<file path="config.mk">
export PLATFORM = ihp-sg13g2
export DESIGN_NAME = uart_tx_fifo
export DESIGN_NICKNAME = d
export VERILOG_FILES = /design/src/rtl/uart_tx_fifo.sv
export SDC_FILE = /design/constraint.sdc
export NUM_CORES = 1
export LEC_CHECK = 0
export ABC_CLOCK_PERIOD_IN_PS = 1800
export BUFFER_PORTS_ARGS = -buffer_cell sg13g2_buf_4
export CORE_AREA = 18 18 184 187
export CTS_BUF_LIST = sg13g2_buf_8
export DETAILED_ROUTE_END_ITERATION = 8
export DIE_AREA = 0 0 202 205
export PLACE_DENSITY = 0.72
export SLEW_MARGIN = 10
export SYNTH_ARGS = -nofsm -noshare
export SYNTH_HDL_FRONTEND = slang
export SYNTH_SLANG_ARGS = --single-unit
export TNS_END_PERCENT = 10
</file>
<file path="constraint.sdc">
create_clock -name clk -period 1.8 [get_ports clk]
set_clock_uncertainty 0.1 [all_clocks]
set_input_delay 0.09 -clock clk [delete_from_list [all_inputs] [get_ports clk]]
set_output_delay 0.09 -clock clk [all_outputs]
set_load 0.1 [all_outputs]
</file>
<file path="src/rtl/uart_tx_fifo.sv">
// uart_tx_fifo: byte buffer and launch sequencer in front of the UART transmitter.
//
// Host logic pushes bytes at clock rate into a circular FIFO. The sequencer pops
// one byte, presents it on tx_din, pulses tx_first for one cycle and then waits for
// a fresh rising edge on tx_done. After GAP_CYCLES idle cycles it launches the next
// byte.
//
// Parameters:
//   DEPTH      FIFO entries (power of two, >= 2)
//   ADDR_W     pointer width, log2(DEPTH)
//   GAP_CYCLES idle cycles after tx_done before the next launch (>= 1)
//
// Ports:
//   clk       system clock
//   rst       asynchronous active-low reset
//   wr_data   byte to enqueue
//   wr_en     enqueue strobe, one byte per cycle
//   clr_ovf   clears the sticky overflow flag
//   full      count == DEPTH
//   empty     count == 0
//   count     bytes stored, not counting the byte in flight
//   overflow  sticky, set when a write is dropped
//   busy      sequencer is not idle
//   tx_din    byte to the transmitter, held from launch to launch
//   tx_first  one-cycle start pulse to the transmitter
//   tx_done   transmitter completion input
module uart_tx_fifo #(
  parameter int unsigned DEPTH      = 16,
  parameter int unsigned ADDR_W     = 4,
  parameter int unsigned GAP_CYCLES = 2
) (
  input  logic              clk,
  input  logic              rst,
  input  logic [7:0]        wr_data,
  input  logic              wr_en,
  input  logic              clr_ovf,
  output logic              full,
  output logic              empty,
  output logic [ADDR_W:0]   count,
  output logic              overflow,
  output logic              busy,
  output logic [7:0]        tx_din,
  output logic              tx_first,
  input  logic              tx_done
);

  // Gap counter only has to hold GAP_CYCLES-1.
  localparam int unsigned GapW = (GAP_CYCLES > 1) ? $clog2(GAP_CYCLES) : 1;

  typedef enum logic [1:0] {
    StIdle,
    StWaitDone,
    StGap
  } state_e;

  state_e            state_q, state_d;
  logic [7:0]        mem [DEPTH];
  logic [ADDR_W-1:0] wr_ptr_q, wr_ptr_d;
  logic [ADDR_W-1:0] rd_ptr_q, rd_ptr_d;
  logic [ADDR_W:0]   count_q, count_d;
  logic              ovf_q, ovf_d;
  logic              done_q;
  logic [GapW-1:0]   gap_q, gap_d;
  logic [7:0]        din_q, din_d;
  logic              first_q, first_d;

  logic              push;
  logic              pop;
  logic              done_rise;

  assign full      = (count_q == (ADDR_W + 1)'(DEPTH));
  assign empty     = (count_q == '0);
  // full is the pre-edge value, so a write to a full FIFO is dropped even when a
  // pop happens on the same edge.
  assign push      = wr_en & ~full;
  assign pop       = (state_q == StIdle) & ~empty;
  // Only a 0->1 transition counts; a level already high at launch is ignored.
  assign done_rise = tx_done & ~done_q;

  // Sequencer next state.
  always_comb begin
    state_d = state_q;
    gap_d   = gap_q;
    din_d   = din_q;
    first_d = 1'b0;
    unique case (state_q)
      StIdle: begin
        if (!empty) begin
          din_d   = mem[rd_ptr_q];
          first_d = 1'b1;
          state_d = StWaitDone;
        end
      end
      StWaitDone: begin
        if (done_rise) begin
          gap_d   = GapW'(GAP_CYCLES - 1);
          state_d = StGap;
        end
      end
      StGap: begin
        if (gap_q == '0) begin
          state_d = StIdle;
        end else begin
          gap_d = gap_q - 1'b1;
        end
      end
      default: state_d = StIdle;
    endcase
  end

  // Pointer, occupancy and overflow next state.
  always_comb begin
    wr_ptr_d = wr_ptr_q;
    rd_ptr_d = rd_ptr_q;
    count_d  = count_q;
    ovf_d    = ovf_q;

    if (push) begin
      wr_ptr_d = wr_ptr_q + 1'b1;
    end
    if (pop) begin
      rd_ptr_d = rd_ptr_q + 1'b1;
    end

    unique case ({push, pop})
      2'b10:   count_d = count_q + 1'b1;
      2'b01:   count_d = count_q - 1'b1;
      default: count_d = count_q;
    endcase

    // A dropped write wins over a simultaneous clear.
    if (wr_en && full) begin
      ovf_d = 1'b1;
    end else if (clr_ovf) begin
      ovf_d = 1'b0;
    end
  end

  always_ff @(posedge clk or negedge rst) begin
    if (!rst) begin
      state_q  <= StIdle;
      wr_ptr_q <= '0;
      rd_ptr_q <= '0;
      count_q  <= '0;
      ovf_q    <= 1'b0;
      done_q   <= 1'b0;
      gap_q    <= '0;
      din_q    <= 8'h00;
      first_q  <= 1'b0;
    end else begin
      state_q  <= state_d;
      wr_ptr_q <= wr_ptr_d;
      rd_ptr_q <= rd_ptr_d;
      count_q  <= count_d;
      ovf_q    <= ovf_d;
      done_q   <= tx_done;
      gap_q    <= gap_d;
      din_q    <= din_d;
      first_q  <= first_d;
    end
  end

  // Storage array carries no reset; only entries below count are ever read.
  always_ff @(posedge clk) begin
    if (push) begin
      mem[wr_ptr_q] <= wr_data;
    end
  end

  assign count    = count_q;
  assign overflow = ovf_q;
  assign busy     = (state_q != StIdle);
  assign tx_din   = din_q;
  assign tx_first = first_q;

endmodule
</file>
; After elaboration in Yosys (flattened, before gate mapping)
; Memories as Yosys holds them, arrays and structs flattened. A register that Yosys moved wholly into a read port is not among the register bits.
; Cells that the tools add are included.
[word_totals]
regBits = 19
wordCells = 53
output_inout_bits = 18
ram_bits = 128
rom_bits = 0
n_memories = 1
latchBits = 0
input_bits = 13
[mem_list]
columns = name, depth, width, rd, rd_clocked_by_memory_dff, write_ports, line_no
row1 = mem, 16, 8, 1, 1, 1, 57  ; logic [7:0] mem [DEPTH];
[op_classes]
n_reduce_logical = 11
n_eq_ne = 8
n_div = 0
n_lt_le_gt_ge = 0
bitwise = 6
n_addsub = 5
muxes = 14
shift = 0
mul = 0
[ops]
columns = op, n
row1 = 5-bit case mux with 2 select lines, 1
row2 = 4-bit by 1-bit adder with 4-bit output (second input constant), 2
row3 = 1-bit 2-to-1 mux, 8
row4 = 2-bit nonzero test, 4
row5 = 2-bit 2-to-1 mux, 3
row6 = 2-bit != test (second input constant), 3
row7 = 2-bit case mux with 3 select lines, 1
row8 = 5-bit by 1-bit adder with 5-bit output (second input constant), 1
row9 = 5-bit == test (second input constant), 1
row10 = 5-bit logical NOT, 1
row11 = 5-bit by 1-bit subtractor with 5-bit output (second input constant), 1
row12 = 2-bit by 1-bit == test with 1-bit output (second input constant), 2
row13 = 2-bit == test (second input constant), 2
row14 = 2-bit AND reduction, 2
row15 = 1-bit bitwise AND, 3
row16 = 1-bit NOT, 3
row17 = 3-bit AND reduction, 1
row18 = 2-bit logical NOT, 1
row19 = 1-bit case mux with 2 select lines, 1
row20 = 1-bit logical AND, 1
row21 = 1-bit logical NOT, 1
row22 = 1-bit subtractor (second input constant), 1

; Logic depth before layout (Yosys ltp)
; Gate-level depths: netlist of the first run.
[logic_depth]
word_depth = 5
depth_mapped = 8
depth_no_buf = 5

; Least setup slack after synthesis of the first run
; Ideal clock, no wire load.
[synth_path]
kind = register to register
start = reg count_q[0] (netlist: count[0])
end = reg state_q[0]
stages_incl_launch_ff = 7
path_buffers = 2
setup_slack_ps = -179
arrival_ps = 1754
t_required_ps = 1576
cell_sequence = dfrbpq_1 > buf_16 > or4_1 > buf_4 > nor2_1 > or2_1 > a21oi_1
[synth_via]
elab_chain_len = 3
[synth_lines]
columns = item, line_no
row1 = "start, declared", 60  ; logic [ADDR_W:0] count_q, count_d;
row2 = "start signal, assigned", 154  ; count_q <= count_d;
row3 = 5-bit logical NOT, 72  ; assign empty = (count_q == '0);
row4 = named net empty, 38  ; output logic empty,
row5 = 2-bit != test (no line), n/a
row6 = 3-bit AND reduction (no line), n/a
row7 = "end signal, assigned", 141  ; state_q <= StIdle;
row8 = "end signal, assigned", 151  ; state_q <= state_d;
row9 = "end, declared", 56  ; state_e state_q, state_d;
; The timed path passes the listed nets, and every way through them passes these cells.
; A chain may end at the register's enable or synchronous reset.

; Worst setup path after layout of the first run
[layout_path]
start = in wr_en
end = mem mem[9][6]
[layout_via]
elab_chain_len = 3
[layout_lines]
columns = item, line_no
row1 = "start, declared", 35  ; input logic wr_en,
row2 = 1-bit bitwise AND, 75  ; assign push = wr_en & ~full;
row3 = 1-bit 2-to-1 mux, 165  ; if (push) begin
row4 = 1-bit 2-to-1 mux (not written as such), 166  ; mem[wr_ptr_q] <= wr_data;
row5 = "end, declared", 57
; No other way between the ends.

==> flow_summary.json, run 1 <==
{
  "layout-drive-gt1-share_pct": 13.7,
  "yosys_warnings": 1,
  "fill_cells": 1323,
  "vdd_drop_max_v": 0.00763,
  "die_x_um": 202,
  "track_usage_pct": 7.67,
  "grt-ovfl-total": 0,
  "htree_levels": 5,
  "initial_core_util_pct": 49.2,
  "tightest_slew_ns": 0.840,
  "hold_path_class": "primary input to flip-flop",
  "root_buffer": "buf_8",
  "crit_type": "primary input to flip-flop",
  "endpoint_kind": "flip-flop",
  "synth_area_per_cell_um2": 26.9,
  "grt_max_degree": 17,
  "portBuffers": 30,
  "worstPathCellList": "dlygate4sd3_1 > buf_4 > inv_1 > a21oi_2 > buf_1 > buf_2 > nand3_1 > mux2_1",
  "ys_seq_elements": 155,
  "first_pass_iters": 4,
  "switching_share_pct": 24.5,
  "rsz0062_at_grt": "no",
  "numCtsBuffers": 49,
  "max_freq_mhz": 592,
  "status": "complete, but fails checks",
  "layout-area-overhead-vs-synth_pct": 18.5,
  "dieArea_um2": 41400,
  "hpwl_um": 16500,
  "finalNetCount": 749,
  "setup_ws_ns": 0.112,
  "crit_arrival_ns": 1.77,
  "power.density_nw_per_um2": 949,
  "clock_latency_ns": 0.30,
  "fin_crit_ns": 1.69,
  "syn_area_um2": 13600,
  "yosysUniqueCellTypes": 36,
  "start_kind": "primary input",
  "hold_ws_ns": 0.163,
  "clockPowerShare_pct": 20.0,
  "critical_path_required_ns": 1.88,
  "antennaDiodeCount": 0,
  "final_hold_viol_count": 0,
  "slew_viol_final": 0,
  "ys.flop_type": "dfrbpq_1",
  "slowest_stage": "nand3_1",
  "vias": 4446,
  "p_leak_nw": 846,
  "drv_cap": 0,
  "netlist_top_cells_count": "mux2_1 (167), dfrbpq_1 (155), mux4_1 (30)",
  "taps": 0,
  "gp_congestion": 0.482,
  "syn_inst": 503,
  "period_share_pct": 93.8,
  "wl_per_cell_um": 31.3,
  "violations": "max-fanout violations",
  "coreArea_um2": 27500,
  "switchingPower_mw": 3.73,
  "seq_power_share_pct": 49.9,
  "synth.area.top_cells": "dfrbpq_1 (56%), mux2_1 (22%), mux4_1 (8.4%), buf_4 (2.9%), nand3_1 (1.0%)",
  "drt_iter0_markers": 302,
  "ios": 31,
  "combPwrFrac_pct": 30.1,
  "clk_pin_slew_ns": 0.02,
  "antenna_found_initial": 0,
  "routed_wl_um": 23100,
  "yosysTopAreaCell": "dfrbpq_1",
  "rows": 44,
  "slew_headroom_pct": 66.5,
  "grt_pass1_vias": 4859,
  "drv_fanout": 1,
  "yosysSeqAreaShare_pct": 56.0,
  "setup_viol": 0,
  "critPathMaxFanout": 8,
  "max_stage_delay_ns": 0.52,
  "p_int_mw": 11.5,
  "cts_tree": "done",
  "clock_sinks": 155,
  "dp_slack_ns": 0.0721,
  "yosysTopAreaCellShare_pct": 56.0,
  "drc_errors": 0,
  "clockBufferDepth": 3,
  "synth.most_common_cell": "mux2_1",
  "die_h_um": 205,
  "grt_pass1_wl_um": 35600,
  "antenna_left": 0,
  "via_per_inst": 6.02
}
==> placed cells by master, fill, tap and decap left out, types with 3 or more instances in the layout <==
cell,Yosys,routed
buf_8,4,50
nand3_1,15,15
nand2_1,9,9
buf_4,27,38
nand4_1,3,3
inv_1,7,12
mux2_1,167,167
tiehi,1,128
buf_1,7,54
dlygate4sd3_1,0,13
xnor2_1,9,9
buf_2,9,6
nor2_1,8,8
and4_1,4,4
nor2b_1,5,5
dfrbpq_1,155,155
o21ai_1,10,10
mux4_1,30,30
==> power by group through the flow <==
stage | Combinational, mW | Sequential (mW) | Clock (mW)
after global placement | 4.48 | 7.59 | 0
after floorplan | 3.47 | 7.81 | 0
after global routing | 4.89 | 7.75 | 3.23
after CTS | 4.61 | 7.62 | 3.08
after detailed placement | 4.55 | 7.66 | 0
final | 4.59 | 7.61 | 3.06
==> timing repair <==
action                                  CTS  global route
resized for setup                         0             1
setup buffers                             0             2
hold buffers                             13             0
hold endpoints to repair                 26             0
endpoints found under the setup margin    0            14
==> layer usage <==
layer	up-vias	wire length, µm	GRT usage (%)
Metal5	-	0	0
Metal4	0	801	0.195
Metal3	88	10000	11.9
Metal2	2031	12300	19.6
Metal1	2327	-	-
==> state kept, by name (all words and copies together) (netlist names) <==
signal	flops
overflow	1
wr_ptr_q	4
tx_din	8
done_q	1
count	5
mem	128
rd_ptr_q	4
gap_q	1
tx_first	1
state_q	2
==> critical path: cells and delay by family <==
kind	cells	cell delay (ns)
buffers and inverters	5	0.79
AOI/OAI and AO/OA	1	0.10
muxes	1	0.26
and+or+nand+nor	1	0.52
==> layout make-up <==
cell class                      count  area, µm²  share of cell area [%]
Timing Repair Buffer              112       1230                    7.68
Multi-Input combinational cell    282       5080                    31.6
Sequential cell                   155       7590                    47.3
Inverter                            8       45.4                   0.282
Clock buffer                       49       1160                    7.19
Tie cell                          128        929                    5.78
Clock inverter                      5       27.2                   0.169
==> metrics by stage <==
| step | std cells | area, µm² | utilization, % | TNS (ns) | total power, mW |
|---|---|---|---|---|---|
| after CTS | 737 | 16000 | 58.2 | 0 | 15.3 |
| final | 739 | 16100 | 58.3 | 0 | 15.2 |
| after global routing | 739 | 16100 | 58.3 | 0 | 15.9 |
| after global placement | 670 | 14600 | 53.2 | 0 | 12.1 |
| after floorplan | 630 | 14500 | - | -0.356 | 11.3 |
| after detailed placement | 670 | 14600 | 53.2 | 0 | 12.2 |
==> final timing paths <==
check | start | to | slack, ns | depth (start not counted)
worst max-delay path | wr_en | mem[9][6] | 0.11 | 8
worst min-delay path | tx_done | done_q | 0.16 | 2
worst max register to register | count[2] | mem[15][1] | 0.12 | 5
worst min register to register | tx_din[3] | tx_din[3] | 0.21 | 2
max in group asynchronous | rst | tx_din[4] | 0.97 | 3
min in group asynchronous | rst | wr_ptr_q[2] | 0.28 | 2
==> cells by family after synthesis <==
family	synth area share [%]
flops	56.0
xor+xnor	1.18
other cells	0.0536
compound gates	1.37
mux	30.9
simple gates	4.00
buf+inv	6.43
(Power assumes the default switching activity.)
==> run 2: changes to the inputs <==
--- a/config.mk
+++ b/config.mk
@@ -11,7 +11,9 @@
 export CTS_BUF_LIST = sg13g2_buf_8
 export DETAILED_ROUTE_END_ITERATION = 8
 export DIE_AREA = 0 0 202 205
+export MAX_ROUTING_LAYER = Metal4
 export PLACE_DENSITY = 0.72
+export RECOVER_POWER = 50
 export SLEW_MARGIN = 10
 export SYNTH_ARGS = -nofsm -noshare
 export SYNTH_HDL_FRONTEND = slang
==> run 2 against run 1 <==
The flow still finishes with violations (max-fanout violations). Die area unchanged. Design area down 1.1%. Fmax up 0.24%. Core utilization down 0.65 points. Sequential power about the same. Flip-flop and latch count unchanged. Final cell count unchanged.
==> flow_summary.json, run 2 (synthesis results as in run 1) <==
{
  "htree_levels": 5,
  "seq_power_share_pct": 50.3,
  "antennaDiodeCount": 0,
  "drt_iter0_markers": 274,
  "dieArea_um2": 41400,
  "ios": 31,
  "violations": "max-fanout violations",
  "drv_cap": 0,
  "status": "complete, but fails checks",
  "vdd_drop_max_v": 0.00766,
  "tightest_slew_ns": 0.840,
  "grt_pass1_wl_um": 35700,
  "antenna_left": 0,
  "switchingPower_mw": 3.71,
  "crit_arrival_ns": 1.77,
  "clk_pin_slew_ns": 0.02,
  "regArea_um2": 7590,
  "rows": 44,
  "grt-ovfl-total": 0,
  "grt_max_degree": 17,
  "slew_headroom_pct": 66.5,
  "power.density_nw_per_um2": 951,
  "die_x_um": 202,
  "numCtsBuffers": 49,
  "combPwrFrac_pct": 29.5,
  "vias": 4398,
  "placed_cells": 670,
  "r2r-start": "count[2]",
  "clock_latency_ns": 0.30,
  "drc_errors": 0,
  "gp_congestion": 0.596,
  "wl_per_cell_um": 31.4,
  "r2r_slack_ns": 0.13,
  "hp-start": "tx_din[3]",
  "rsz0062_at_grt": "no",
  "endpoint_kind": "flip-flop",
  "fill_cells": 1347,
  "die_h_um": 205,
  "min_to": "tx_din[3]",
  "fin_cells": 739,
  "largest_reg_flops": 128,
  "multi_input_area_um2": 5080,
  "hold_depth": 2,
  "setup_viol": 0,
  "p_int_mw": 11.4,
  "critPathMaxFanout": 8,
  "reg2reg_to": "mem[15][0]",
  "via_per_inst": 5.95,
  "final_hold_viol_count": 0,
  "r2r_cells": 5,
  "mostFrequentLayoutCell": "mux2_1",
  "max_freq_mhz": 594,
  "cts_tree": "done",
  "taps": 0,
  "antenna_found_initial": 0,
  "postLayoutCoreUtil_pct": 57.7,
  "layout-area-overhead-vs-synth_pct": 17.2,
  "p_leak_nw": 849,
  "clock_sinks": 155,
  "top_register": "mem",
  "hold_path_class": "flip-flop to flip-flop",
  "switching_share_pct": 24.6,
  "first_pass_iters": 4,
  "final_cell_mix": "mux2_1 (167), dfrbpq_1 (155), tiehi (128)",
  "period_share_pct": 93.6,
  "initial_core_util_pct": 49.2,
  "root_buffer": "buf_8",
  "crit_type": "primary input to flip-flop",
  "coreArea_um2": 27500,
  "drv_fanout": 1,
  "hpwl_um": 16500,
  "layout-drive-gt1-share_pct": 10.0,
  "clockBufferDepth": 3,
  "fin_crit_ns": 1.68,
  "start_kind": "primary input",
  "clockPowerShare_pct": 20.2,
  "slew_viol_final": 0,
  "grt_pass1_vias": 4885,
  "routed_wl_um": 23200,
  "finalNetCount": 749,
  "critical_path_required_ns": 1.88,
  "portBuffers": 30,
  "track_usage_pct": 10.7,
  "finalPower_mw": 15.1
}
==> run 2: critical path: stages <==
cell and delay [ns]:
dlygate4sd3_1 0.35, buf_4 0.10, inv_1 0.09, a21oi_2 0.10, buf_1 0.12, buf_2 0.13
and4_1 0.25, buf_1 0.30, mux2_1 0.23
==> run 2: power by group through the flow <==
stage	Clock [mW]	Sequential [mW]	Combinational, mW
finish	3.05	7.59	4.46
global route	3.23	7.74	4.76
CTS	3.08	7.62	4.61
detailed placement	0	7.66	4.55
global placement	0	7.59	4.48
floorplan	0	7.81	3.47
==> run 2: final cells by class <==
type                    instances  share of cell area (%)
tie cells                     128                    5.85
inverters                       8                   0.274
clock inverters                 5                   0.171
multi-input cells             282                    32.0
clock buffers                  49                    7.27
repair buffers                112                    6.68
flip-flops and latches        155                    47.8
==> run 2: per-layer routing <==
layer / wire length, µm / up-vias / global-route usage [%] / share of wire (%)
Metal3: 10000 / 77 / 11.8 / 43
Metal1: - / 2320 / - / -
Metal4: 739 / 0 / 0.185 / 3.2
Metal2: 12400 / 2001 / 19.7 / 54
Metal5: 0 / - / - / 0
==> run 2: worst max path at each step <==
stage / slack, ns / from / endpoint
final: 0.12 / wr_en / mem[14][7]
after global routing: 0.04 / count[2] / mem[15][7]
after CTS: 0.03 / wr_en / mem[0][4]
after detailed placement: 0.07 / count[0] / mem[0][4]
after floorplan: -0.18 / count[0] / state_q[0]
after global placement: 0.13 / count[0] / mem[0][4]
==> run 2: through the flow <==
| stage | area, µm² | hold WS [ns] | setup TNS (ns) | setup WS (ns) |
|---|---|---|---|---|
| floorplan | 14500 | 0.0222 | -0.356 | -0.179 |
| global placement | 14600 | 0.0855 | 0 | 0.132 |
| detailed placement | 14600 | 0.0865 | 0 | 0.0721 |
| CTS | 16000 | 0.145 | 0 | 0.0289 |
| global route | 15900 | 0.221 | 0 | 0.0407 |
| finish | 15900 | 0.199 | 0 | 0.116 |
==> run 2: timing repair <==
action / in CTS / in global routing
hold buffers: 13 / 0
endpoints found under the setup margin: 0 / 13
gates resized for setup: 0 / 1
setup buffers: 0 / 2
endpoints found under the hold margin: 26 / 0
==> run 3: changes to the inputs <==
--- a/config.mk
+++ b/config.mk
@@ -7,12 +7,14 @@
 export LEC_CHECK = 0
 export ABC_CLOCK_PERIOD_IN_PS = 1800
 export BUFFER_PORTS_ARGS = -buffer_cell sg13g2_buf_4
-export CORE_AREA = 18 18 184 187
+export CELL_PAD_IN_SITES_DETAIL_PLACEMENT = 2
+export CELL_PAD_IN_SITES_GLOBAL_PLACEMENT = 2
+export CORE_AREA = 24 24 194 197
 export CTS_BUF_LIST = sg13g2_buf_8
 export DETAILED_ROUTE_END_ITERATION = 8
-export DIE_AREA = 0 0 202 205
+export DIE_AREA = 0 0 218 221
 export MAX_ROUTING_LAYER = Metal4
-export PLACE_DENSITY = 0.72
+export PLACE_DENSITY = 0.85
 export RECOVER_POWER = 50
 export SLEW_MARGIN = 10
 export SYNTH_ARGS = -nofsm -noshare
==> run 3 against run 2 <==
The flow still finishes with violations (max-fanout violations). Sequential power grew 1%. Critical path type is now flip-flop to flip-flop. Largest cell class unchanged. Combinational power is 2% higher. Worst hold slack better by 0.010 ns. Fmax grew 3.2%. Non-clock buffer count down 13. Critical endpoint is now mem[15][0]. Final cell count down 1.8%. Die area up 16%. Clock-buffer cell count stayed put. Largest power group unchanged. Wire length rose by 15%. Sequential share of layout area rose by 0.29 points. Critical path depth shrank 5. Core utilization shrank 3.0 points.
==> flow_summary.json, run 3 (synthesis results as in run 1) <==
{
  "slew_viol_final": 0,
  "numCtsBuffers": 49,
  "grt_pass1_wl_um": 40400,
  "max_freq_mhz": 613,
  "r2r_cells": 4,
  "dieArea_um2": 48200,
  "hpwl_um": 18300,
  "setup_viol": 0,
  "drc_errors": 0,
  "crit_type": "flip-flop to flip-flop",
  "final_hold_viol_count": 0,
  "die_x_um": 218,
  "cts_tree": "done",
  "dr_wl_metal4_um": 467,
  "top_register": "mem",
  "track_usage_pct": 10.5,
  "via_per_inst": 6.24,
  "routed_wl_um": 26700,
  "setup_ws_ns": 0.168,
  "htree_levels": 5,
  "critical_path_required_ns": 1.88,
  "grt_max_degree": 17,
  "power.density_nw_per_um2": 969,
  "layout-drive-gt1-share_pct": 10.6,
  "mostFrequentLayoutCell": "mux2_1",
  "final_area_um2": 15800,
  "hold_ws_ns": 0.209,
  "p_leak_nw": 918,
  "placed_area_um2": 14600,
  "clock_sinks": 155,
  "dp_slack_ns": 0.148,
  "antenna_left": 0,
  "period_share_pct": 90.6,
  "antennaDiodeCount": 0,
  "vdd_drop_max_v": 0.0123,
  "portBuffers": 30,
  "post_cts_resized": 0,
  "coreArea_um2": 28900,
  "die_h_um": 221,
  "clock_latency_ns": 0.31,
  "start_kind": "flip-flop",
  "finalNetCount": 736,
  "initial_core_util_pct": 46.9,
  "crit_arrival_ns": 1.71,
  "status": "complete, but fails checks",
  "rows": 45,
  "metal2_length_um": 15200,
  "tightest_slew_ns": 0.687,
  "grt-ovfl-total": 0,
  "first_pass_iters": 4,
  "vias": 4529,
  "drt_iter0_markers": 167,
  "fin_crit_ns": 1.63,
  "violations": "max-fanout violations",
  "critPathMaxFanout": 8,
  "drv_cap": 0,
  "grt_pass1_vias": 5085,
  "hold_path_class": "flip-flop to flip-flop",
  "slew_headroom_pct": 72.6,
  "antenna_found_initial": 0,
  "largest_reg_flops": 128,
  "final_cell_mix": "mux2_1 (167), dfrbpq_1 (155), tiehi (128)",
  "gp_congestion": 0.595,
  "rsz0062_at_grt": "no",
  "clockBufferDepth": 3,
  "drv_fanout": 1,
  "routed-wl-metal3_um": 11100,
  "endpoint_kind": "flip-flop",
  "clk_pin_slew_ns": 0.03,
  "wl_per_cell_um": 36.8,
  "root_buffer": "buf_8",
  "ios": 31,
  "hold_depth": 2,
  "taps": 0,
  "layout-area-overhead-vs-synth_pct": 16.5
}
run 3: repair_timing:
action	CTS	global route
setup endpoints to repair	0	8
endpoints found under the hold margin	40	0
hold buffers	12	0
setup buffers	0	1
run 3: per-stage QoR:
step	power [mW]	utilization (%)	std cells	TNS, ns
final	15.3	54.6	726	0
after global routing	15.9	54.6	726	0
after CTS	15.5	55.2	725	0
after detailed placement	12.4	50.4	659	0
after global placement	12.2	50.4	659	0
after floorplan	11.3	-	630	-0.356
run 3: metal layers:
layer,vias to the layer above,share of wire (%),track usage [%]
Metal4,0,1.7,0.00924
Metal3,55,41,11.3
Metal1,2292,-,-
Metal5,-,0,-
Metal2,2182,57,20.0
run 3: final timing paths:
path | slack, ns | from | endpoint
worst max-delay path | 0.17 | count[1] | mem[15][0]
worst min-delay path | 0.21 | tx_din[3] | tx_din[3]
worst max register to register | 0.17 | count[1] | mem[15][0]
worst min register to register | 0.21 | tx_din[3] | tx_din[3]
max in group asynchronous | 0.87 | rst | overflow
min in group asynchronous | 0.43 | rst | wr_ptr_q[1]
run 3: critical path: stages, from the launching register on:
cell and delay [ns]:
dfrbpq_1 0.26, or4_1 0.20, o21ai_1 0.21, nor3_2 0.48, mux2_1 0.27
run 3: layout make-up:
| class | instances | area (µm²) |
|---|---|---|
| inverter | 8 | 45.4 |
| multi-input combinational | 282 | 5080 |
| sequential | 155 | 7590 |
| fill | 1604 | 13100 |
| clock inverter | 5 | 27.2 |
| clock buffer | 49 | 1160 |
| timing repair buffer | 99 | 963 |
| tie | 128 | 929 |
run 3: power breakdown:
part | internal, mW | switching (mW)
clock network | 2.00 | 1.08
registers | 6.94 | 0.748
logic | 2.46 | 2.08
